Note: the PDK is modified. The flow below ran on IHP SG13G2 with a modified .lib file, in which the cells' delays, pin capacitances and power were randomly rescaled. The results are therefore not those of the original IHP SG13G2. The other PDK files (.lef, .gds, wire RC) are unchanged.

`config.mk`:
```
export PLATFORM = ihp-sg13g2
export DESIGN_NAME = motion_search_engine
export DESIGN_NICKNAME = d
export VERILOG_FILES = /design/src/rtl/motion_search_engine.sv
export SDC_FILE = /design/constraint.sdc
export NUM_CORES = 1
export LEC_CHECK = 0
export BUFFER_PORTS_ARGS = -buffer_cell sg13g2_buf_2
export CAP_MARGIN = 20
export CORE_ASPECT_RATIO = 2
export CORE_UTILIZATION = 60
export CTS_BUF_LIST = sg13g2_buf_16
export DETAILED_ROUTE_END_ITERATION = 7
export GPL_TIMING_DRIVEN = 0
export HOLD_SLACK_MARGIN = 0.06
export LIB_FILES = /design/modified/sg13g2_stdcell_typ_1p20V_25C.lib
export PLACE_DENSITY = 0.82
export SLEW_MARGIN = 20
export SYNTH_ARGS = -nofsm -noshare
export SYNTH_HDL_FRONTEND = slang
export SYNTH_SLANG_ARGS = --single-unit
```
`constraint.sdc`:
```
create_clock -name clock -period 2.85 [get_ports clock]
set_input_delay 0.1425 -clock clock [delete_from_list [all_inputs] [get_ports clock]]
set_output_delay 0.1425 -clock clock [all_outputs]
set_load 0.05 [all_outputs]
```
`src/rtl/motion_search_engine.sv`:
```
// motion_search_engine: full-search SAD block matcher with partial-SAD pruning and early exit
// Ports: clock/reset_n (sync, active-low); start+threshold begin a search; addr_r/r_data and
// addr_s/s_data drive 1-cycle-latency reference and window memories; busy/done handshake;
// best_sad, motion_x, motion_y hold the best candidate until the next accepted start.
module motion_search_engine #(
  parameter int BLK = 16,
  parameter int RANGE = 8,
  parameter int PW = 8,
  parameter int ACCW = 16,
  localparam int SW = BLK + 2 * RANGE,
  localparam int VW = $clog2(RANGE) + 1,
  localparam int LB = $clog2(BLK),
  localparam int RAW = 2 * LB,
  localparam int SAW = $clog2(SW * SW)
) (
  input  logic            clock,
  input  logic            reset_n,
  input  logic            start,
  input  logic [ACCW-1:0] threshold,
  output logic [RAW-1:0]  addr_r,
  input  logic [PW-1:0]   r_data,
  output logic [SAW-1:0]  addr_s,
  input  logic [PW-1:0]   s_data,
  output logic            busy,
  output logic            done,
  output logic [ACCW-1:0] best_sad,
  output logic [VW-1:0]   motion_x,
  output logic [VW-1:0]   motion_y
);
  typedef enum logic [2:0] {IDLE, SCAN, DRAIN, CMP, DONE} state_t;
  state_t state_q, state_d;
  logic [RAW-1:0] p_q, p_d;
  logic [VW-1:0] cx_q, cx_d, cy_q, cy_d, mx_q, mx_d, my_q, my_d;
  logic [SAW-1:0] as_q, as_d, rs, cs;
  logic [ACCW-1:0] acc_q, acc_d, best_q, best_d, thr_q, thr_d, acc_add, nbest;
  logic busy_q, busy_d, done_q, done_d, hit_q, hit_d, pr_q, pr_d;
  logic [PW:0] diff;
  logic [PW-1:0] mag;
  logic [ACCW:0] sum;
  logic upd, nhit, last_c, last_x, last_p, prune;
  always_comb begin
    diff = {1'b0, r_data} - {1'b0, s_data};
    mag = diff[PW] ? PW'(-diff) : diff[PW-1:0];
    sum = {1'b0, acc_q} + (ACCW+1)'(mag);
    acc_add = sum[ACCW] ? '1 : sum[ACCW-1:0];
    // acc_q holds at least one pixel once p_q reaches 2 (read latency of one cycle)
    prune = hit_q && p_q >= RAW'(2) && acc_q >= best_q;
    upd = !pr_q && (!hit_q || acc_q < best_q);
    nbest = upd ? acc_q : best_q;
    nhit = hit_q || upd;
    last_x = cx_q == VW'(2 * RANGE - 1);
    last_c = last_x && cy_q == VW'(2 * RANGE - 1);
    last_p = p_q == RAW'(BLK * BLK - 1);
    state_d = state_q;
    p_d = p_q;
    cx_d = cx_q;
    cy_d = cy_q;
    mx_d = mx_q;
    my_d = my_q;
    acc_d = acc_q;
    best_d = best_q;
    thr_d = thr_q;
    busy_d = busy_q;
    done_d = 1'b0;
    hit_d = hit_q;
    pr_d = pr_q;
    case (state_q)
      IDLE: if (start) begin
        state_d = SCAN;
        busy_d = 1'b1;
        thr_d = threshold;
        best_d = '1;
        hit_d = 1'b0;
        cx_d = '0;
        cy_d = '0;
        p_d = '0;
        acc_d = '0;
        pr_d = 1'b0;
      end
      SCAN: if (prune) begin
        state_d = CMP;
        pr_d = 1'b1;
      end else begin
        acc_d = p_q == '0 ? acc_q : acc_add;
        state_d = last_p ? DRAIN : SCAN;
        p_d = last_p ? p_q : p_q + RAW'(1);
      end
      DRAIN: begin
        acc_d = acc_add;
        state_d = CMP;
      end
      CMP: begin
        best_d = nbest;
        hit_d = nhit;
        mx_d = upd ? cx_q - VW'(RANGE) : mx_q;
        my_d = upd ? cy_q - VW'(RANGE) : my_q;
        if (last_c || (nhit && nbest <= thr_q)) begin
          state_d = DONE;
          done_d = 1'b1;
          busy_d = 1'b0;
        end else begin
          state_d = SCAN;
          cx_d = last_x ? '0 : cx_q + VW'(1);
          cy_d = last_x ? cy_q + VW'(1) : cy_q;
          p_d = '0;
          acc_d = '0;
          pr_d = 1'b0;
        end
      end
      DONE: state_d = IDLE;
      default: state_d = IDLE;
    endcase
    rs = SAW'(p_d[RAW-1:LB]) + SAW'(cy_d);
    cs = SAW'(p_d[LB-1:0]) + SAW'(cx_d);
    as_d = rs * SAW'(SW) + cs;
  end
  always_ff @(posedge clock) begin
    if (!reset_n) begin
      state_q <= IDLE;
      p_q <= '0;
      cx_q <= '0;
      cy_q <= '0;
      mx_q <= '0;
      my_q <= '0;
      as_q <= '0;
      acc_q <= '0;
      best_q <= '1;
      thr_q <= '0;
      busy_q <= 1'b0;
      done_q <= 1'b0;
      hit_q <= 1'b0;
      pr_q <= 1'b0;
    end else begin
      state_q <= state_d;
      p_q <= p_d;
      cx_q <= cx_d;
      cy_q <= cy_d;
      mx_q <= mx_d;
      my_q <= my_d;
      as_q <= as_d;
      acc_q <= acc_d;
      best_q <= best_d;
      thr_q <= thr_d;
      busy_q <= busy_d;
      done_q <= done_d;
      hit_q <= hit_d;
      pr_q <= pr_d;
    end
  end
  assign addr_r = p_q;
  assign addr_s = as_q;
  assign busy = busy_q;
  assign done = done_q;
  assign best_sad = best_q;
  assign motion_x = mx_q;
  assign motion_y = my_q;
endmodule

```
`ihp-sg13g2_excerpts/config.mk`:
```
# Some lines of ihp-sg13g2/config.mk
# A value set with ?= is a default, which the design's own settings replace.
export DONT_USE_CELLS += \
sg13g2_lgcp_1 \
sg13g2_sighold \
sg13g2_slgcp_1 \
sg13g2_dfrbp_2
export CORE_MARGIN ?= 17.5
export PLACE_DENSITY ?= 0.65
export MIN_ROUTING_LAYER    ?= Metal2
export MAX_ROUTING_LAYER    ?= Metal5
```
`ihp-sg13g2_excerpts/tech.lef`:
```
# Some lines of ihp-sg13g2/lef/sg13g2_tech.lef
LAYER Metal2
  TYPE ROUTING ;
  DIRECTION VERTICAL ;
  PITCH 0.48 ;
  WIDTH 0.20 ;
END Metal2
LAYER Metal3
  TYPE ROUTING ;
  DIRECTION HORIZONTAL ;
  PITCH 0.42 ;
  WIDTH 0.20 ;
END Metal3
LAYER Metal4
  TYPE ROUTING ;
  DIRECTION VERTICAL ;
  PITCH 0.48 ;
  WIDTH 0.20 ;
END Metal4
LAYER Metal5
  TYPE ROUTING ;
  DIRECTION HORIZONTAL ;
  PITCH 0.42 ;
  WIDTH 0.20 ;
END Metal5
# Some lines of ihp-sg13g2/lef/sg13g2_stdcell.lef
SITE CoreSite
  CLASS CORE ;
  SIZE 0.48 BY 3.78 ;
END CoreSite
```
`ihp-sg13g2_excerpts/setRC.tcl`:
```
# Some lines of ihp-sg13g2/setRC.tcl
# Resistance in kohm and capacitance in pF, per um of wire. Final timing uses extracted values instead.
set_layer_rc -layer Metal2 -resistance 2.53519E-03 -capacitance 1.69121E-04
set_layer_rc -layer Metal3 -resistance 1.54329E-03 -capacitance 1.82832E-04
set_layer_rc -layer Metal4 -resistance 6.31424E-04 -capacitance 1.66454E-04
set_layer_rc -layer Metal5 -resistance 6.84051E-04 -capacitance 8.57431E-05
set_wire_rc -signal -resistance 2.07259E-03 -capacitance 1.73072E-04
set_wire_rc -clock -resistance 2.48603E-03 -capacitance 1.44812E-04
```
`ihp-sg13g2_excerpts/modified/cells.lib`:
```
/* modified .lib: these are not the original PDK's values */
/* Excerpt of the modified library that the flow read. It holds, for a selection of cell families,
   the type with the most instances after synthesis of run 1. It also covers part of the worst setup
   path after synthesis of run 1. Delay tables are given for some arcs of that path, cut to the rows
   and columns near its slews and loads. Where several tables fit an arc's edges, the slowest sets
   its delay; tables that set no delay on this path are left out. The other tables are samples, cut
   to their first index points. Other cells, attributes and tables are omitted. */
/* /design/modified/sg13g2_stdcell_typ_1p20V_25C.lib (modified) */
library (sg13g2_stdcell_typ_1p20V_25C) {
  delay_model : table_lookup;
  capacitive_load_unit (1,pf);
  leakage_power_unit : "1pW";
  time_unit : "1ns";
  voltage_unit : "1V";
  nom_voltage : 1.2;
  power_lut_template (POWER_7x7ds1) {
    variable_1 : input_transition_time;
    variable_2 : total_output_net_capacitance;
  }
  lu_table_template (TIMING_DELAY_7x7ds1) {
    variable_1 : input_net_transition;
    variable_2 : total_output_net_capacitance;
  }
  power_lut_template (passive_POWER_7x1ds1) {
    variable_1 : input_transition_time;
  }
  cell (sg13g2_a21o_2) {
    area : 14.5152;
    pin (X) {
      direction : "output";
      function : "((A1*A2)+B1)";
      timing () {
        related_pin : "B1";
        timing_sense : positive_unate;
        timing_type : combinational;
        when : "(A1 * !A2)";
        cell_rise (TIMING_DELAY_7x7ds1) {
          index_1 ("0.0966, 0.174, 0.3294");
          index_2 ("0.001, 0.0468");
          values ( \
            "0.0836722, 0.149458", \
            "0.104829, 0.173339", \
            "0.134993, 0.208663" \
          );
        }
      }
    }
    pin (A1) {
      direction : "input";
      capacitance : 0.00391329;
      rise_capacitance : 0.00386726;
      fall_capacitance : 0.00395932;
    }
    pin (A2) {
      direction : "input";
      capacitance : 0.00390471;
      rise_capacitance : 0.00394126;
      fall_capacitance : 0.00386817;
    }
    pin (B1) {
      direction : "input";
      capacitance : 0.00371052;
      rise_capacitance : 0.00377361;
      fall_capacitance : 0.00364742;
    }
  }
  cell (sg13g2_a21oi_1) {
    area : 9.072;
    cell_leakage_power : 145.386;
    pin (Y) {
      direction : "output";
      function : "!((A1*A2)+B1)";
    }
    pin (A1) {
      direction : "input";
      capacitance : 0.00406879;
      rise_capacitance : 0.00403099;
      fall_capacitance : 0.00410659;
    }
    pin (A2) {
      direction : "input";
      capacitance : 0.00411681;
      rise_capacitance : 0.00417936;
      fall_capacitance : 0.00405427;
    }
    pin (B1) {
      direction : "input";
      capacitance : 0.00388569;
      rise_capacitance : 0.00398088;
      fall_capacitance : 0.00379052;
    }
  }
  cell (sg13g2_and2_1) {
    area : 9.072;
    cell_leakage_power : 240.818;
    pin (X) {
      direction : "output";
      function : "(A*B)";
    }
    pin (A) {
      direction : "input";
      capacitance : 0.00259341;
      rise_capacitance : 0.00259526;
      fall_capacitance : 0.00259155;
    }
    pin (B) {
      direction : "input";
      capacitance : 0.00258684;
      rise_capacitance : 0.00264129;
      fall_capacitance : 0.00253239;
    }
  }
  cell (sg13g2_and4_1) {
    area : 14.5152;
    pin (X) {
      direction : "output";
      function : "(A*B*C*D)";
      timing () {
        related_pin : "B";
        timing_sense : positive_unate;
        timing_type : combinational;
        cell_fall (TIMING_DELAY_7x7ds1) {
          index_1 ("0.0186, 0.0966");
          index_2 ("0.001, 0.0234");
          values ( \
            "0.0538411, 0.0988291", \
            "0.0830942, 0.128879" \
          );
        }
      }
    }
    pin (A) {
      direction : "input";
      capacitance : 0.00241717;
      rise_capacitance : 0.00240353;
      fall_capacitance : 0.0024308;
    }
    pin (B) {
      direction : "input";
      capacitance : 0.00254571;
      rise_capacitance : 0.00258087;
      fall_capacitance : 0.00251054;
    }
    pin (C) {
      direction : "input";
      capacitance : 0.00254101;
      rise_capacitance : 0.00258567;
      fall_capacitance : 0.00249636;
    }
    pin (D) {
      direction : "input";
      capacitance : 0.00254913;
      rise_capacitance : 0.00260342;
      fall_capacitance : 0.00249484;
    }
  }
  cell (sg13g2_buf_1) {
    area : 7.2576;
    cell_leakage_power : 188.642;
    pin (X) {
      direction : "output";
      function : "A";
    }
    pin (A) {
      direction : "input";
      capacitance : 0.00287451;
      rise_capacitance : 0.00291177;
      fall_capacitance : 0.00283724;
    }
  }
  cell (sg13g2_buf_4) {
    area : 14.5152;
    pin (X) {
      direction : "output";
      function : "A";
      timing () {
        related_pin : "A";
        timing_sense : positive_unate;
        timing_type : combinational;
        cell_fall (TIMING_DELAY_7x7ds1) {
          index_1 ("0.0186, 0.0966, 0.174");
          index_2 ("0.001, 0.0936");
          values ( \
            "0.0568246, 0.115248", \
            "0.090859, 0.1502", \
            "0.113318, 0.174557" \
          );
        }
      }
    }
    pin (A) {
      direction : "input";
      capacitance : 0.00470173;
      rise_capacitance : 0.00490118;
      fall_capacitance : 0.00450229;
    }
  }
  cell (sg13g2_dfrbpq_1) {
    area : 48.9888;
    cell_leakage_power : 571.778;
    pin (Q) {
      direction : "output";
      function : "IQ";
      timing () {
        related_pin : "CLK";
        timing_sense : non_unate;
        timing_type : rising_edge;
        cell_rise (TIMING_DELAY_7x7ds1) {
          index_1 ("0.0186, 0.0966");
          index_2 ("0.0648, 0.108");
          values ( \
            "0.185208, 0.250956", \
            "0.206055, 0.271847" \
          );
        }
      }
    }
    pin (CLK) {
      direction : "input";
      capacitance : 0.00379446;
      rise_capacitance : 0.00406801;
      fall_capacitance : 0.00347532;
      internal_power () {
        rise_power (passive_POWER_7x1ds1) {
          index_1 ("0.0186, 0.0966");
          values ( \
            "0.00961072, 0.00927463" \
          );
        }
      }
    }
    pin (D) {
      direction : "input";
      capacitance : 0.00194488;
      rise_capacitance : 0.00193106;
      fall_capacitance : 0.00195872;
    }
    pin (RESET_B) {
      direction : "input";
      capacitance : 0.00696872;
      rise_capacitance : 0.00698233;
      fall_capacitance : 0.00695738;
    }
    ff (IQ,IQN) {
      clear : "RESET_B'";
      clocked_on : "CLK";
      next_state : "D";
    }
  }
  cell (sg13g2_inv_1) {
    area : 5.4432;
    cell_leakage_power : 120.966;
    pin (Y) {
      direction : "output";
      function : "!(A)";
      timing () {
        related_pin : "A";
        timing_sense : negative_unate;
        timing_type : combinational;
        cell_rise (TIMING_DELAY_7x7ds1) {
          index_1 ("0.0186, 0.0966");
          index_2 ("0.001, 0.0234, 0.039");
          values ( \
            "0.0115162, 0.0475423, 0.0717567", \
            "0.0223067, 0.0713322, 0.0965115" \
          );
        }
      }
    }
    pin (A) {
      direction : "input";
      capacitance : 0.00289612;
      rise_capacitance : 0.00294839;
      fall_capacitance : 0.00284387;
    }
  }
  cell (sg13g2_mux2_1) {
    area : 18.144;
    cell_leakage_power : 236.485;
    pin (X) {
      direction : "output";
      function : "(!S*A0)+(S*A1)";
      timing () {
        related_pin : "S";
        timing_sense : negative_unate;
        timing_type : combinational;
        when : "(A0 * !A1)";
        cell_fall (TIMING_DELAY_7x7ds1) {
          index_1 ("0.0186, 0.0966, 0.174");
          index_2 ("0.001, 0.0234");
          values ( \
            "0.133063, 0.196497", \
            "0.165112, 0.228477", \
            "0.185535, 0.248787" \
          );
        }
      }
    }
    pin (A0) {
      direction : "input";
      capacitance : 0.00347569;
      rise_capacitance : 0.00352876;
      fall_capacitance : 0.0034226;
    }
    pin (A1) {
      direction : "input";
      capacitance : 0.00360576;
      rise_capacitance : 0.00365862;
      fall_capacitance : 0.0035529;
    }
    pin (S) {
      direction : "input";
      capacitance : 0.00631289;
      rise_capacitance : 0.00637074;
      fall_capacitance : 0.00625504;
    }
  }
  cell (sg13g2_nand2_1) {
    area : 7.2576;
    cell_leakage_power : 144.617;
    pin (Y) {
      direction : "output";
      function : "!(A*B)";
      timing () {
        related_pin : "A";
        timing_sense : negative_unate;
        timing_type : combinational;
        cell_rise (TIMING_DELAY_7x7ds1) {
          index_1 ("0.0186, 0.0966, 0.174");
          index_2 ("0.001, 0.0234");
          values ( \
            "0.0115862, 0.0442988", \
            "0.0222899, 0.0660516", \
            "0.0276314, 0.0832871" \
          );
        }
      }
    }
    pin (A) {
      direction : "input";
      capacitance : 0.00401144;
      rise_capacitance : 0.00406942;
      fall_capacitance : 0.00395347;
    }
    pin (B) {
      direction : "input";
      capacitance : 0.00413959;
      rise_capacitance : 0.00430348;
      fall_capacitance : 0.00397568;
    }
  }
  cell (sg13g2_nor2_1) {
    area : 7.2576;
    cell_leakage_power : 161.701;
    pin (Y) {
      direction : "output";
      function : "!(A+B)";
      timing () {
        related_pin : "B";
        timing_sense : negative_unate;
        timing_type : combinational;
        cell_fall (TIMING_DELAY_7x7ds1) {
          index_1 ("0.0186, 0.0966");
          index_2 ("0.001, 0.0234");
          values ( \
            "0.0190867, 0.0641543", \
            "0.037581, 0.104209" \
          );
        }
      }
      internal_power () {
        related_pin : "B";
        rise_power (POWER_7x7ds1) {
          index_1 ("0.0186, 0.0966");
          index_2 ("0.001, 0.0234, 0.039");
          values ( \
            "0.00218997, 0.00259958, 0.00260204", \
            "0.00210819, 0.00235125, 0.00238608" \
          );
        }
      }
    }
    pin (A) {
      direction : "input";
      capacitance : 0.00301027;
      rise_capacitance : 0.00298206;
      fall_capacitance : 0.00303849;
    }
    pin (B) {
      direction : "input";
      capacitance : 0.00288987;
      rise_capacitance : 0.00296284;
      fall_capacitance : 0.00281689;
    }
  }
  cell (sg13g2_o21ai_1) {
    area : 9.072;
    cell_leakage_power : 248.214;
    pin (Y) {
      direction : "output";
      function : "!((A1+A2)*B1)";
      timing () {
        related_pin : "A1";
        timing_sense : negative_unate;
        timing_type : combinational;
        cell_fall (TIMING_DELAY_7x7ds1) {
          index_1 ("0.0186, 0.0966");
          index_2 ("0.001, 0.0234");
          values ( \
            "0.0250251, 0.0763474", \
            "0.0395346, 0.0953397" \
          );
        }
      }
      internal_power () {
        related_pin : "B1";
        rise_power (POWER_7x7ds1) {
          index_1 ("0.0186, 0.0966, 0.174");
          index_2 ("0.001, 0.0234, 0.039");
          values ( \
            "0.0019678, 0.00256453, 0.00255567", \
            "0.00178959, 0.00229028, 0.00233556", \
            "0.00196188, 0.0021222, 0.00228064" \
          );
        }
      }
    }
    pin (A1) {
      direction : "input";
      capacitance : 0.00411329;
      rise_capacitance : 0.0042263;
      fall_capacitance : 0.00400028;
    }
    pin (A2) {
      direction : "input";
      capacitance : 0.00407553;
      rise_capacitance : 0.0043036;
      fall_capacitance : 0.00384747;
    }
    pin (B1) {
      direction : "input";
      capacitance : 0.00391575;
      rise_capacitance : 0.00402554;
      fall_capacitance : 0.00380596;
    }
  }
  cell (sg13g2_or2_1) {
    area : 9.072;
    cell_leakage_power : 127.533;
    pin (X) {
      direction : "output";
      function : "(A+B)";
      timing () {
        related_pin : "A";
        timing_sense : positive_unate;
        timing_type : combinational;
        cell_rise (TIMING_DELAY_7x7ds1) {
          index_1 ("0.0186, 0.0966, 0.174");
          index_2 ("0.001, 0.0234");
          values ( \
            "0.0315654, 0.068511", \
            "0.052377, 0.0896157", \
            "0.0657983, 0.103524" \
          );
        }
      }
    }
    pin (A) {
      direction : "input";
      capacitance : 0.00259219;
      rise_capacitance : 0.00258227;
      fall_capacitance : 0.0026021;
    }
    pin (B) {
      direction : "input";
      capacitance : 0.00241198;
      rise_capacitance : 0.00246641;
      fall_capacitance : 0.00235753;
    }
  }
  cell (sg13g2_tiehi) {
    area : 7.2576;
    cell_leakage_power : 110.906;
    pin (L_HI) {
      direction : "output";
      function : "1";
    }
  }
  cell (sg13g2_xnor2_1) {
    area : 14.5152;
    cell_leakage_power : 227.877;
    pin (Y) {
      direction : "output";
      function : "!(A^B)";
      timing () {
        related_pin : "A";
        timing_sense : non_unate;
        timing_type : combinational;
        cell_rise (TIMING_DELAY_7x7ds1) {
          index_1 ("0.0186, 0.0966, 0.174");
          index_2 ("0.001, 0.0234, 0.039");
          values ( \
            "0.0293739, 0.100664, 0.149227", \
            "0.0442464, 0.118035, 0.166795", \
            "0.0534855, 0.133038, 0.182219" \
          );
        }
      }
    }
    pin (A) {
      direction : "input";
      capacitance : 0.0075332;
      rise_capacitance : 0.00757767;
      fall_capacitance : 0.00748872;
    }
    pin (B) {
      direction : "input";
      capacitance : 0.00681834;
      rise_capacitance : 0.00684688;
      fall_capacitance : 0.00678979;
    }
  }
}
```
The following results are with the modified .lib, not the original.
==> Word level (Yosys, flattened, before mapping) <==
Index checks and enable logic that the tools add are counted.
{ "totals": {"regBits": 89, "inputBits": 35, "elab_cells": 100} }
{ "classes": {"addsub": 11, "magnitude_cmp": 4, "eq_ne": 12, "muxes": 37, "n_reduce_logical": 22} }
{ "ops": {"columns": ["operator", "n"], "rows": [
  ["$mux W16", 7],
  ["$pmux W16 S4", 1],
  ["$mux W8", 5],
  ["$pmux W16 S2", 1],
  ["$mux W4", 6],
  ["$pmux W8 S3", 1],
  ["$add A16 B8 Y17", 1],
  ["$ge A16 B16 Y1", 1],
  ["$le A16 B16 Y1", 1],
  ["$lt A16 B16 Y1", 1],
  ["$pmux W4 S2", 2],
  ["$ne A2 B2 Y1 const B", 6],
  ["$pmux W3 S4", 1],
  ["$add A10 B5 Y10", 1],
  ["$add A4 B4 Y5", 2],
  ["$sub A8 B8 Y9", 1],
  ["$add A4 B1 Y4 const B", 2],
  ["$add A8 B1 Y8 const B", 1],
  ["$eq A4 B4 Y1 const B", 2],
  ["$eq A8 B8 Y1 const B", 1],
  ["$ge A8 B2 Y1 const B", 1],
  ["$logic_not A8 Y1", 1],
  ["$neg A8 Y8", 1],
  ["$reduce_and A2 Y1", 4],
  ["other kinds (18)", 35]
]} }

==> Depth between registers and ports, before layout <==
Gate-level depths: netlist of run 1.
{ "logic_depth": {"word_depth": 11, "depth_mapped": 22, "ltp_nobuf": 15} }

==> Worst setup path before layout of run 1 <==
OpenSTA, ideal clock, no wires.
{ "synth_path": {"path_type": "register to register", "from": "register best_q[11], in the netlist best_sad[11]", "to": "register as_q[3], in the netlist addr_s[3]", "setup_ns": 0.067, "arrival_ns": 2.152, "required_ns": 2.783, "setup_slack_ns": 0.631, "stages_incl_launch_ff": 18, "path_buffers": 2, "synth_period_minus_slack_ns": 2.219, "cell_sequence": "dfrbpq_1 nor2b_2 o21ai_1 nor4_2 and3_2 a221oi_1 buf_4 nor2_2 mux2_1 a21o_1 and4_1 buf_8 a221oi_1 a21o_1 nor2_1 a221oi_1 a21o_2 mux2_1"} }
{ "synth_via": {"elab_chain_cells": 11} }
{ "synth_rtl": {"columns": ["element", "line", "source"], "rows": [
  ["start, declared", "35", "logic [ACCW-1:0] acc_q, acc_d, best_q, best_d, thr_q, thr_d, acc_add, nbest;"],
  ["start signal, assigned", "142", "best_q <= best_d;"],
  ["$lt A16 B16 Y1", "48", "upd = !pr_q && (!hit_q || acc_q < best_q);"],
  ["$logic_or A1 B1 Y1", "48", null],
  ["$logic_and A1 B1 Y1", "48", null],
  ["$mux W16", "49", "nbest = upd ? acc_q : best_q;"],
  ["$le A16 B16 Y1", "97", "if (last_c || (nhit && nbest <= thr_q)) begin"],
  ["$logic_and A1 B1 Y1", "97", null],
  ["$logic_or A1 B1 Y1", "97", null],
  ["$mux W8 or $mux W4 (tied branches)", "97", null],
  ["$pmux W8 S3 or $pmux W4 S2 (tied branches)", "67", "case (state_q)"],
  ["$add A4 B4 Y5 *", "114", "cs = SAW'(p_d[LB-1:0]) + SAW'(cx_d);"],
  ["$add A10 B5 Y10 *", "115", "as_d = rs * SAW'(SW) + cs;"],
  ["end signal, assigned", "140", "as_q <= as_d;"],
  ["end, declared", "34", "logic [SAW-1:0] as_q, as_d, rs, cs;"]
]} }
Mark *: on every way between the ends. The rest lies on a longest branch, timed or not.
A chain may end at the register's enable or synchronous reset.

==> Worst setup path after layout of run 1 <==
{ "layout_path": {"from": "register best_q[11], in the netlist best_sad[11]", "to": "register as_q[8], in the netlist addr_s[8]"} }
{ "layout_via": {"elab_chain_cells": 11} }
{ "layout_rtl": {"columns": ["element", "line"], "rows": [
  ["$lt A16 B16 Y1", "48"],
  ["$logic_or A1 B1 Y1", "48"],
  ["$logic_and A1 B1 Y1", "48"],
  ["$mux W16", "49"],
  ["$le A16 B16 Y1", "97"],
  ["$logic_and A1 B1 Y1", "97"],
  ["$logic_or A1 B1 Y1", "97"],
  ["$mux W8 or $mux W4 (tied branches)", "97"],
  ["$pmux W8 S3 or $pmux W4 S2 (tied branches)", "67"],
  ["$add A4 B4 Y5 (on tied branches)", "113, 114"],
  ["$add A10 B5 Y10 *", "115"]
]} }
Marks and branches as above.

==> Use of the excerpt's cells after synthesis of run 1 <==
{ "synth_cells_by_type": {"columns": ["cell_type", "n", "area_um2"], "rows": [
  ["nor2_1", 110, 798.3],
  ["nand2_1", 105, 762.0],
  ["o21ai_1", 96, 870.9],
  ["dfrbpq_1", 89, 4360.0],
  ["a21oi_1", 83, 753.0],
  ["inv_1", 51, 277.6],
  ["buf_1", 37, 268.5],
  ["xnor2_1", 30, 435.5],
  ["and2_1", 23, 208.7],
  ["mux2_1", 13, 235.9],
  ["and4_1", 12, 174.2],
  ["buf_4", 12, 174.2],
  ["or2_1", 10, 90.7],
  ["a21o_2", 2, 29.0],
  ["tiehi", 1, 7.3],
  ["types not in the excerpt (24)", 308, 3383.2],
  ["all cells", 982, 12829.0]
]} }

==> Worst setup path after synthesis of run 1, arc by arc <==
OpenSTA, ideal clock, no wires.
{ "synth_path_start": {"path_type": "register to register", "launch_clock_arrival_ns": 0.0000} }
{ "synth_arcs": {"columns": ["cell_type", "arc", "edge_in_out", "input_slew_ns", "fanout", "load_pF", "arc_delay_ns", "out_arrival_ns"], "rows": [
  ["dfrbpq_1", "CLK to Q", "rise to rise", 0.0000, 6, 0.0704, 0.1888, 0.1888],
  ["nor2b_2", "B_N to Y", "rise to rise", 0.1603, 2, 0.0082, 0.1381, 0.3269],
  ["o21ai_1", "A1 to Y", "rise to fall", 0.0491, 2, 0.0086, 0.0487, 0.3756],
  ["nor4_2", "A to Y", "fall to rise", 0.0387, 2, 0.0070, 0.1335, 0.5091],
  ["and3_2", "C to X", "rise to rise", 0.1060, 2, 0.0080, 0.1338, 0.6429],
  ["a221oi_1", "A1 to Y", "rise to fall", 0.0343, 1, 0.0045, 0.0670, 0.7099],
  ["buf_4", "A to X", "fall to fall", 0.0678, 9, 0.0368, 0.1011, 0.8110],
  ["nor2_2", "A to Y", "fall to rise", 0.0398, 6, 0.0253, 0.1044, 0.9154],
  ["mux2_1", "S to X", "rise to fall", 0.1056, 1, 0.0037, 0.1752, 1.0906],
  ["a21o_1", "A2 to X", "fall to fall", 0.0360, 1, 0.0025, 0.1007, 1.1913],
  ["and4_1", "B to X", "fall to fall", 0.0236, 1, 0.0107, 0.0752, 1.2666],
  ["buf_8", "A to X", "fall to fall", 0.0363, 8, 0.0318, 0.0749, 1.3415],
  ["a221oi_1", "B1 to Y", "fall to rise", 0.0254, 4, 0.0150, 0.2012, 1.5426],
  ["a21o_1", "A1 to X", "rise to rise", 0.2285, 4, 0.0177, 0.1882, 1.7309],
  ["nor2_1", "B to Y", "rise to fall", 0.0786, 2, 0.0080, 0.0527, 1.7836],
  ["a221oi_1", "B2 to Y", "fall to rise", 0.0375, 1, 0.0038, 0.1252, 1.9088],
  ["a21o_2", "B1 to X", "rise to rise", 0.1057, 2, 0.0106, 0.1000, 2.0088],
  ["mux2_1", "S to X", "rise to fall", 0.0372, 1, 0.0020, 0.1434, 2.1522]
]} }
{ "synth_path_end": {"arrival_ns": 2.1522, "required_ns": 2.7830, "setup_slack_ns": 0.6308} }

The following results are with the modified .lib, not the original.
==> results.tsv, run 1 <==
stage	metric	value	unit
outcome	outcome	finished, violations left	
outcome	violations	fanout limit	
routing	vias	7941	
worst_hold_path	hold_path.class	flop to flop	
logic_synthesis	synthMuxAreaShare	0.0199	
global_routing	grt_pass1_vias	6898	
clock_tree	clkTransAtPathRegs	0.03	ns
sta	hold_slack	0.175	ns
floorplanning	rows	54	
worst_setup_path	crit_type	flop to flop	
clock_tree	ctsLongestPathBuffers	2	
routing	routed_wl	32000	µm
floorplanning	tap-cell-count	0	
sta	fin_crit	2.75	ns
floorplanning	initial_core_util	0.612	
routing	wl_metal4	4680	µm
logic_synthesis	synth_xor_area_frac	0.0453	
power_and_ir_drop	powerDensity	212	mW/mm²
routing	wl_metal2	17300	µm
floorplanning	die_x	138	µm
placement	place_hpwl	25500	µm
power_and_ir_drop	ir_worst_vdd	15200	µV
worst_setup_path	required	3.00	ns
worst_setup_path	critical_path_arrival	2.90	ns
sta	drv_fanout	1	
clock_tree	tritoncts	built	
routing	ant_nets	0	
final_layout	area_growth	21.1	%
worst_setup_path	crit_fanout	8	
sta	slew_headroom	0.777	
sta	tightestPinTransition	0.558	ns
floorplanning	design.die.area	0.0335	mm²
power_and_ir_drop	p_total	0.00330	W
clock_tree	cts_root_buf	buf_16	
worst_setup_path	end_kind	flop	
sta	fmax	364	MHz
floorplanning	core_area	0.0210	mm²
final_layout	fin_nets	1256	
global_routing	grt_max_degree	17	
power_and_ir_drop	p_leak	725	nW
logic_synthesis	synth_comb_area_leader	simple AND/OR/NAND/NOR gates	
logic_synthesis	yosys_warnings	1	
clock_tree	clock_sinks	89	
global_routing	antenna_found_initial	0	
logic_synthesis	ys_types	39	
global_routing	overflow	0	
sta	slew_viol_final	0	
floorplanning	ios	79	
clock_tree	cts_buffers	17	
logic_synthesis	syn_inst	982	
routing	drc	0	
worst_setup_path	worstSetupStartpointType	flop	
final_layout	drive_gt1_frac	0.120	
sta	final_hold_viol_count	0	
logic_synthesis	synth_compound_area_frac	0.199	
routing	wl_metal3	10000	µm
sta	final.setup_skew	0.00618	ns
clock_tree	cts_htree_levels	4	
logic_synthesis	yosys.area_share.simple	0.316	
routing	firstDrtPassIters	5	
floorplanning	chipHeight	242	µm
global_routing	grt_util_all_layers	0.130	
placement	port_buffers	76	
routing	viasPerCell	6.48	
routing	drtIter0Drc	812	
logic_synthesis	ys_seq_area_frac	0.340	
routing	wire_per_inst	26.1	µm
sta	period_share	0.963	
logic_synthesis	ys_ff_latch	89	
placement	place.gp.congestion	0.526	
run	maxCapViolCount	0	
logic_synthesis	syn-cell-area	0.0128	mm²
clock_tree	clock_latency	0.22	ns
global_routing	grt_pass1_wl	48400	µm
final_layout	num_antenna_cells	0	
logic_synthesis	syn_avg_cell_area	13.1	µm²
sta	setup_viol	0	
## worst max-delay path: stages (launching register included)
cell and delay (ns):
dfrbpq_1 0.14, nor2b_2 0.12, o21ai_1 0.08, nor4_2 0.19, nand3_1 0.09, o21ai_1 0.07, buf_4 0.12, buf_4 0.10
buf_2 0.13, nand3_1 0.05, a221oi_1 0.21, nand4_1 0.10, a21o_1 0.13, buf_8 0.08, a221oi_1 0.38, a21o_1 0.20
nand3_1 0.06, buf_2 0.13, nor3_1 0.14, a221oi_1 0.10, nand4_1 0.04
## cell usage after synthesis, drive strengths merged
cell    count  share of area
nand3b      4         0.0040
xnor2      30          0.034
and2       23          0.016
nor3       42          0.030
and3        9         0.0089
nand4      17          0.014
tiehi       1        0.00057
nand3      34          0.024
o21ai      96          0.068
a221oi     31          0.035
nor4       13          0.012
or4         1         0.0011
nor2      113          0.065
or2        10         0.0071
inv        53          0.023
nor2b      36          0.026
buf        70          0.056
and4       12          0.014
nand2     106          0.060
dfrbpq     89           0.34
a22oi      17          0.014
a21o       23          0.023
xor2       10          0.011
or3         7         0.0069
a21oi      83          0.059
nand2b     38          0.027
mux2       14          0.020
## sequential cells by signal, summed over array words and instances (netlist names), 3 cells and up
name      flops
cy_q          4
thr_q        16
motion_x      4
state_q       3
cx_q          4
addr_s       10
addr_r        8
best_sad     16
motion_y      4
acc_q        16
## power by group
part	total, W	internal, W	switching (W)
Combinational	0.000448	0.000175	0.000273
Sequential	0.00148	0.00147	0.0000155
Clock	0.00137	0.000863	0.000504
## layout by cell type (no fill, tap or decap), types with 2 or more instances in the layout
cell and instances:
nand3b_1 4, a22oi_1 17, or3_1 7, or2_1 10, nor2_1 110, buf_1 70, a21o_1 21, nor2b_1 34
buf_4 14, xnor2_1 30, dlygate4sd3_1 16, nand4_1 17, buf_16 17, and3_1 8, nor2_2 3, nand2b_1 38
and2_1 23, a21oi_1 83, nand3_1 34, and4_1 12, inv_1 58, a221oi_1 31, xor2_1 10, inv_2 2
buf_2 96, buf_8 6, nor3_1 41, nand2_1 105, dfrbpq_1 89, a21o_2 2, nor4_1 12, o21ai_1 96
mux2_1 13, tiehi 89, nor2b_2 2
## layer usage
| metal | share of wire | up-vias | track usage |
|---|---|---|---|
| Metal5 | 0.00059 | - | 0 |
| Metal1 | - | 3860 | - |
| Metal4 | 0.15 | 8 | 0.0239 |
| Metal3 | 0.31 | 525 | 0.137 |
| Metal2 | 0.54 | 3548 | 0.398 |
## stage by stage
stage / setup TNS [ns] / worst slack (ns) / util / instances / instance area (µm²)
2_1_floorplan: 0 / 0.631 / - / 1070 / 13500
3_3_place_gp: 0 / 0.321 / 0.675 / 1146 / 14200
3_5_place_dp: -0.00809 / -0.00809 / 0.686 / 1178 / 14400
4_1_cts: 0 / 0.00796 / 0.737 / 1218 / 15500
5_1_grt: -0.00893 / -0.00893 / 0.741 / 1226 / 15500
6_report: 0 / 0.104 / 0.741 / 1226 / 15500
## final cells by class
cell class	count	area, µm²
Tie cell	89	646
Timing Repair Buffer	134	1280
Buffer	68	708
Clock buffer	17	771
Clock inverter	7	38.1
Fill cell	1057	5430
Inverter	53	292
Sequential cell	89	4360
Multi-Input combinational cell	769	7450
## path summary, 6_finish.rpt
check                          end  slack, ns                       from  cells past startpoint
max           addr_s[8]$_SDFF_PN0_       0.10  best_sad[11]$_SDFFE_PN1P_                     20
min          acc_q[6]$_SDFFE_PN0P_       0.17      acc_q[6]$_SDFFE_PN0P_                      2
max reg2reg   addr_s[8]$_SDFF_PN0_       0.10  best_sad[11]$_SDFFE_PN1P_                     20
min reg2reg  acc_q[6]$_SDFFE_PN0P_       0.17      acc_q[6]$_SDFFE_PN0P_                      2
## cells by family after synthesis
family,after synthesis
XOR/XNOR,40
AND/OR/NAND/NOR,465
flip-flops,89
AO/OA/AOI/OAI,250
buffers and inverters,123
multiplexers,14
other,1
## timing repair
action | in CTS | in global routing
gates resized for setup | 1 | 4
setup endpoints to repair | 2 | 18
hold endpoints to repair | 16 | 0
setup buffers | 0 | 10
pin swaps | 1 | 9
hold buffers | 16 | 0
(Power assumes the default switching activity.)
==> run 2, diff against run 1 <==
--- a/config.mk
+++ b/config.mk
@@ -5,16 +5,16 @@
 export SDC_FILE = /design/constraint.sdc
 export NUM_CORES = 1
 export LEC_CHECK = 0
-export BUFFER_PORTS_ARGS = -buffer_cell sg13g2_buf_2
 export CAP_MARGIN = 20
-export CORE_ASPECT_RATIO = 2
+export CORE_ASPECT_RATIO = 0.8
 export CORE_UTILIZATION = 60
 export CTS_BUF_LIST = sg13g2_buf_16
 export DETAILED_ROUTE_END_ITERATION = 7
+export DONT_BUFFER_PORTS = 1
 export GPL_TIMING_DRIVEN = 0
 export HOLD_SLACK_MARGIN = 0.06
 export LIB_FILES = /design/modified/sg13g2_stdcell_typ_1p20V_25C.lib
-export PLACE_DENSITY = 0.82
+export PLACE_DENSITY_LB_ADDON = 0.2
 export SLEW_MARGIN = 20
 export SYNTH_ARGS = -nofsm -noshare
 export SYNTH_HDL_FRONTEND = slang
The following results are with the modified .lib, not the original.
==> run 2 against run 1 <==
  * The flow still finishes with violations (fanout limit)
  * Global-route usage decreased by 1.0 points
  * Flip-flop and latch count unchanged
  * Worst hold slack got worse by 0.051 ns
  * Register-to-register slack improved by 0.05 ns
  * Final area decreased by 4.5%
  * Critical path type unchanged
  * Non-clock buffer count decreased by 77
  * Largest cell class unchanged
  * Core utilization decreased by 3.4 points
  * Combinational power decreased by 5.6%
  * Die area decreased by 1.7%
  * Sequential power about the same
  * Via count decreased by 8.1%
  * Highest routed layer unchanged
  * Clock-buffer cell count unchanged
==> results.tsv, run 2 (synthesis gave the netlist of run 1 again) <==
stage	metric	value	unit	change
clock_tree	cts_htree_levels	4		unchanged
sta	fmax	372	MHz	+2.0%
worst_setup_path	cpPeakStageDelay	0.21	ns	-0.17 ns
placement	place_ws	0.0298	ns	+0.0379 ns
routing	vias	7295		-8.1%
routing	drc	0		unchanged
worst_setup_path	worstSetupStartpointType	flop		
outcome	outcome	finished, violations left		
global_routing	grt_util_all_layers	0.120		-0.0101
routing	drtIter0Drc	466		-43%
power_and_ir_drop	p_leak	822	nW	+13%
worst_setup_path	required	3.00	ns	about the same
clock_tree	tritoncts	built		
power_and_ir_drop	ir_worst_vdd	20300	µV	+34%
floorplanning	initial_core_util	0.612		about the same
worst_setup_path	path_cells	buf_4, buf_2, nand2b_1, a221oi_1, o21ai_1, and2_1, buf_4, nor2_2, buf_4, buf_8, buf_2, nand3_1, a221oi_1, nand4_1, a21o_1, buf_8, a221oi_1, buf_2, buf_2, nand2_1, mux2_1, a21o_2, a221oi_1, nand4_1		
routing	wl_metal3	14900	µm	+49%
final_layout	final_cell_mix	nor2_1, nand2_1, o21ai_1		
worst_setup_path	crit_buf_inv	9		+4
sta	setup_viol	0		unchanged
global_routing	grt_max_degree	17		unchanged
worst_setup_path	r2r_cells	24		+20%
routing	wire_per_inst	26.1	µm	-0.12%
placement	port_buffers	0		-100%
sta	worst_slack	0.159	ns	+0.0541 ns
routing	firstDrtPassIters	5		unchanged
clock_tree	clkTransAtPathRegs	0.02	ns	about the same
sta	period_share	0.944		-0.0190
global_routing	overflow	0		unchanged
floorplanning	chipHeight	166	µm	-31%
floorplanning	die_x	198	µm	+43%
routing	routed_wl	30000	µm	-6.4%
run	maxCapViolCount	0		unchanged
floorplanning	tap-cell-count	0		unchanged
placement	place_area	0.0137	mm²	-4.8%
sta	drv_fanout	1		unchanged
routing	dr.max_layer_used	Metal5		
clock_tree	clock_sinks	89		unchanged
sta	final.setup_skew	0.00469	ns	-0.00149 ns
final_layout	final_area	0.0148	mm²	-4.5%
power_and_ir_drop	p_total	0.00327	W	-0.85%
clock_tree	ctsLongestPathBuffers	2		unchanged
worst_setup_path	worst-path-stages	24		+20%
clock_tree	cts_root_buf	buf_16		
worst_setup_path	end_kind	flop		
worst_setup_path	crit_fanout	8		unchanged
final_layout	fin_nets	1179		-6.1%
global_routing	grt_pass1_vias	7119		+3.2%
worst_hold_path	hold_depth	2		unchanged
sta	totalNegativeSetupSlack	0	ns	unchanged
final_layout	fin_util	0.708		-0.0337
worst_hold_path	hold_path.class	input port to flop		
global_routing	grt_pass1_wl	46400	µm	-4.0%
floorplanning	rows	34		-37%
final_layout	layout_commonest_cell	nor2_1		
worst_setup_path	slowest_stage	mux2_1		
routing	ant_nets	0		unchanged
worst_setup_path	critical_path_arrival	2.84	ns	-0.06 ns
sta	slew_headroom	0.815		+0.0371
sta	tightestPinTransition	0.465	ns	-0.0931 ns
final_layout	num_antenna_cells	0		unchanged
outcome	violations	fanout limit		
worst_setup_path	cp_top_family	compound AO/OA/AOI/OAI gates		
power_and_ir_drop	powerDensity	220	mW/mm²	+3.8%
sta	final_hold_viol_count	0		unchanged
routing	viasPerCell	6.35		-2.0%
floorplanning	design.die.area	0.0329	mm²	-1.7%
clock_tree	clock_latency	0.22	ns	about the same
final_layout	drive_gt1_frac	0.0644		-0.0555
floorplanning	ios	79		unchanged
floorplanning	core_area	0.0210	mm²	about the same
sta	rsz0062_at_grt	false		
clock_tree	cts_buffers	17		unchanged
worst_setup_path	crit_type	flop to flop		
routing	wl_metal4	1490	µm	-68%
global_routing	antenna_found_initial	0		unchanged
placement	place_hpwl	23500	µm	-7.6%
routing	wl_metal2	13500	µm	-22%
sta	fin_crit	2.69	ns	-0.0541 ns
sta	slew_viol_final	0		unchanged
final_layout	area_growth	15.7	%	
placement	place.gp.congestion	0.490		-6.8%
==> run 2: cell count changes in the layout (fill, tap and decap cells not counted), sizes merged <==
cell  change
buf      -77
==> run 2: path summary, 6_finish.rpt <==
| kind | startpoint | end | slack, ns |
|---|---|---|---|
| worst min register to register | cy_q[0]$_SDFF_PN0_ | motion_y[0]$_SDFFE_PN0P_ | 0.18 |
| worst max-delay path | acc_q[13]$_SDFFE_PN0P_ | addr_s[8]$_SDFF_PN0_ | 0.16 |
| worst min-delay path | start | state_q[0]$_SDFFE_PN0P_ | 0.12 |
| worst max register to register | acc_q[13]$_SDFFE_PN0P_ | addr_s[8]$_SDFF_PN0_ | 0.16 |
==> run 2: routing by layer <==
layer / GRT usage / vias up
Metal3: 0.218 / 283
Metal5: 0 / -
Metal2: 0.260 / 3312
Metal4: 0.00502 / 4
Metal1: - / 3696
==> run 2: final cells by class <==
cell class / count / area, µm²
plain buffers: 70 / 722
tie cells: 89 / 646
repair buffers: 55 / 559
multi-input cells: 769 / 7450
inverters: 53 / 292
clock inverters: 7 / 38.1
clock buffers: 17 / 771
fillers: 1028 / 6130
flip-flops and latches: 89 / 4360
==> run 2: through the flow <==
stage,cells,hold slack (ns)
after global placement,1070,0.168
after CTS,1142,0.108
after floorplan,1070,0.156
final,1149,0.123
after detailed placement,1102,0.169
after global routing,1149,0.123
==> run 2: power breakdown <==
group,internal (W),switching [W],total (W)
Clock,0.000863,0.000494,0.00136
Sequential,0.00147,0.0000231,0.00149
Combinational,0.000161,0.000261,0.000423
Total,0.00249,0.000778,0.00327
==> run 2: timing repair <==
action	in CTS	in global routing
endpoints found under the setup margin	0	18
hold buffers	16	0
resized for setup	0	9
setup buffers	0	7
hold endpoints to repair	16	0
==> run 3, diff against run 2 <==
--- a/config.mk
+++ b/config.mk
@@ -6,8 +6,10 @@
 export NUM_CORES = 1
 export LEC_CHECK = 0
 export CAP_MARGIN = 20
+export CELL_PAD_IN_SITES_DETAIL_PLACEMENT = 0
+export CELL_PAD_IN_SITES_GLOBAL_PLACEMENT = 1
 export CORE_ASPECT_RATIO = 0.8
-export CORE_UTILIZATION = 60
+export CORE_UTILIZATION = 35
 export CTS_BUF_LIST = sg13g2_buf_16
 export DETAILED_ROUTE_END_ITERATION = 7
 export DONT_BUFFER_PORTS = 1
The following results are with the modified .lib, not the original.
==> run 3 against run 2 <==
  * Largest cell class unchanged
  * Setup slack improved by 0.0067 ns
  * Critical endpoint unchanged
  * Wire length increased by 9.9%
  * Flip-flop and latch count unchanged
  * Critical path depth decreased by 1
  * Clock power about the same
  * Critical path type unchanged
  * Register-to-register slack about the same
  * Sequential power about the same
  * The run still ends with fanout limit unresolved
  * Highest routed layer is now Metal4
==> results.tsv, run 3 (synthesis gave the netlist of run 1 again) <==
stage	metric	value	unit	change
outcome	outcome	finished, violations left		
outcome	violations	fanout limit		
global_routing	grt_pass1_vias	7159		+0.56%
clock_tree	cts_htree_levels	4		unchanged
worst_setup_path	crit_fanout	8		unchanged
final_layout	drive_gt1_frac	0.0681		+0.00366
sta	final.setup_skew	0.0156	ns	+0.0109 ns
placement	place_area	0.0137	mm²	about the same
clock_tree	cts_buffers	17		unchanged
routing	drtIter0Drc	254		-45%
sta	fin_crit	2.68	ns	-0.00666 ns
worst_setup_path	worst-path-stages	23		-4.2%
sta	drv_fanout	1		unchanged
run	maxCapViolCount	0		unchanged
power_and_ir_drop	powerDensity	222	mW/mm²	+0.81%
global_routing	overflow	0		unchanged
worst_hold_path	worstHoldStart	start		
clock_tree	tritoncts	built		
worst_setup_path	worstSetupStartpointType	flop		
clock_tree	clock_sinks	89		unchanged
worst_setup_path	r2r_cells	23		-4.2%
worst_setup_path	required	3.01	ns	about the same
power_and_ir_drop	comb_power_share	0.128		about the same
worst_setup_path	path_cells	buf_4, buf_2, nand2b_1, a221oi_1, o21ai_1, and2_1, buf_4, nor2_2, buf_4, buf_8, buf_2, nand3_1, and3_1, nor4_1, and4_1, buf_8, a221oi_1, buf_1, a221oi_1, nand3_1, a21o_2, a221oi_1, nand4_1		
final_layout	area_growth	15.6	%	about the same
power_and_ir_drop	p_seq_frac	0.452		-0.004
routing	drc	0		unchanged
floorplanning	rows	44		+29%
clock_tree	cts_root_buf	buf_16		
sta	tightestPinTransition	0.554	ns	+0.0886 ns
final_layout	fin_nets	1176		-0.25%
power_and_ir_drop	netSwitchingPower	0.000801	W	+2.9%
final_layout	num_antenna_cells	0		unchanged
placement	place_hpwl	26600	µm	+13%
power_and_ir_drop	clkPwrFrac	0.419		+0.004
floorplanning	initial_core_util	0.361		-0.251
sta	slew_headroom	0.779		-0.0353
worst_setup_path	cpPeakStageDelay	0.25	ns	+0.04 ns
final_layout	final_cell_mix	nor2_1, nand2_1, o21ai_1		
sta	final_hold_viol_count	0		unchanged
global_routing	antenna_found_initial	0		unchanged
clock_tree	ctsLongestPathBuffers	2		unchanged
final_layout	final_area	0.0148	mm²	about the same
routing	ant_nets	0		unchanged
global_routing	grt_max_degree	17		unchanged
worst_setup_path	r2r_start	acc_q[13]$_SDFFE_PN0P_		
clock_tree	clock_latency	0.23	ns	about the same
worst_hold_path	hold_path.class	input port to flop		
final_layout	layout_commonest_cell	nor2_1		
placement	place.gp.congestion	0.480		-2.0%
routing	routed_wl	32900	µm	+9.9%
power_and_ir_drop	swShare	0.243		+0.00515
sta	slew_viol_final	0		unchanged
worst_setup_path	worst_path_most_repeated_cell	a221oi_1		
floorplanning	die_x	249	µm	+25%
floorplanning	design.die.area	0.0514	mm²	+56%
sta	setup_viol	0		unchanged
sta	hold_slack	0.131	ns	+0.00733 ns
worst_setup_path	slowest_stage	a221oi_1		
global_routing	grt_util_all_layers	0.0852		-0.0347
worst_setup_path	worstReg2RegEnd	addr_s[8]$_SDFF_PN0_		
global_routing	grt_pass1_wl	49500	µm	+6.5%
routing	firstDrtPassIters	4		-1
power_and_ir_drop	p_leak	2500	nW	+200%
power_and_ir_drop	p_int	0.00249	W	about the same
floorplanning	chipHeight	206	µm	+24%
placement	port_buffers	0		unchanged
worst_hold_path	hold_depth	2		unchanged
floorplanning	core_area	0.0355	mm²	+69%
sta	period_share	0.942		-0.00234
routing	wire_per_inst	28.8	µm	+10%
floorplanning	ios	79		unchanged
power_and_ir_drop	ir_worst_vdd	4420	µV	-78%
worst_setup_path	crit_buf_inv	8		-1
sta	fmax	372	MHz	+0.25%
sta	rsz0062_at_grt	false		
worst_setup_path	worst-r2r-setup-slack	0.17	ns	about the same
worst_setup_path	crit_type	flop to flop		
routing	viasPerCell	6.12		-3.5%
routing	vias	7019		-3.8%
clock_tree	clkTransAtPathRegs	0.03	ns	about the same
worst_setup_path	end_kind	flop		
worst_setup_path	cp_top_family	compound AO/OA/AOI/OAI gates		
floorplanning	tap-cell-count	0		unchanged
worst_setup_path	critical_path_arrival	2.84	ns	about the same
worst_hold_path	hold_end	state_q[0]$_SDFFE_PN0P_		
-- run 3: cell count changes in the layout (fill, tap and decap cells not counted), sizes merged --
cell and delta:
buf -3
-- run 3: how the worst max path moves through the flow --
stage | startpoint | to | slack (ns)
2_1_floorplan | best_sad[11]$_SDFFE_PN1P_ | addr_s[3]$_SDFF_PN0_ | 0.63
3_3_place_gp | best_sad[11]$_SDFFE_PN1P_ | addr_s[3]$_SDFF_PN0_ | 0.16
3_5_place_dp | acc_q[1]$_SDFFE_PN0P_ | addr_s[3]$_SDFF_PN0_ | -0.03
4_1_cts | acc_q[1]$_SDFFE_PN0P_ | addr_s[8]$_SDFF_PN0_ | 0.003
5_1_grt | acc_q[13]$_SDFFE_PN0P_ | addr_s[8]$_SDFF_PN0_ | 0.01
6_report | acc_q[13]$_SDFFE_PN0P_ | addr_s[8]$_SDFF_PN0_ | 0.17
-- run 3: power groups by stage --
stage,logic (W),registers (W),clock network [W]
6_report,0.000423,0.00149,0.00138
3_5_place_dp,0.000402,0.00150,0
5_1_grt,0.000466,0.00149,0.00145
2_1_floorplan,0.000315,0.00149,0
3_3_place_gp,0.000393,0.00150,0
4_1_cts,0.000420,0.00149,0.00140
-- run 3: timing repair --
| action | in CTS | in global routing |
|---|---|---|
| setup buffers | 4 | 2 |
| setup endpoints to repair | 7 | 17 |
| hold endpoints to repair | 16 | 0 |
| resized for setup | 0 | 14 |
| pin swaps | 3 | 3 |
| hold buffers | 16 | 0 |
-- run 3: metrics by stage --
| step | total power, W | instances | TNS, ns | setup WS, ns | utilization |
|---|---|---|---|---|---|
| global placement | 0.00189 | 1070 | 0 | 0.158 | 0.379 |
| floorplan | 0.00181 | 1070 | 0 | 0.631 | - |
| finish | 0.00329 | 1146 | 0 | 0.165 | 0.417 |
| detailed placement | 0.00190 | 1101 | -0.0874 | -0.0299 | 0.385 |
| global route | 0.00340 | 1146 | 0 | 0.0136 | 0.417 |
| CTS | 0.00331 | 1145 | 0 | 0.00323 | 0.416 |
-- run 3: area by class of cell --
type / instances / area, µm²
buffer: 68 / 708
sequential: 89 / 4370
tie: 89 / 646
clock buffer: 17 / 771
timing repair buffer: 54 / 550
inverter: 53 / 292
multi-input combinational: 769 / 7450
clock inverter: 7 / 38.1
fill: 2322 / 20700
-- run 3: routing by layer --
| layer | wire length [µm] | track usage |
|---|---|---|
| Metal2 | 15000 | 0.175 |
| Metal3 | 17400 | 0.166 |
| Metal4 | 577 | 0 |
| Metal5 | 0 | 0 |
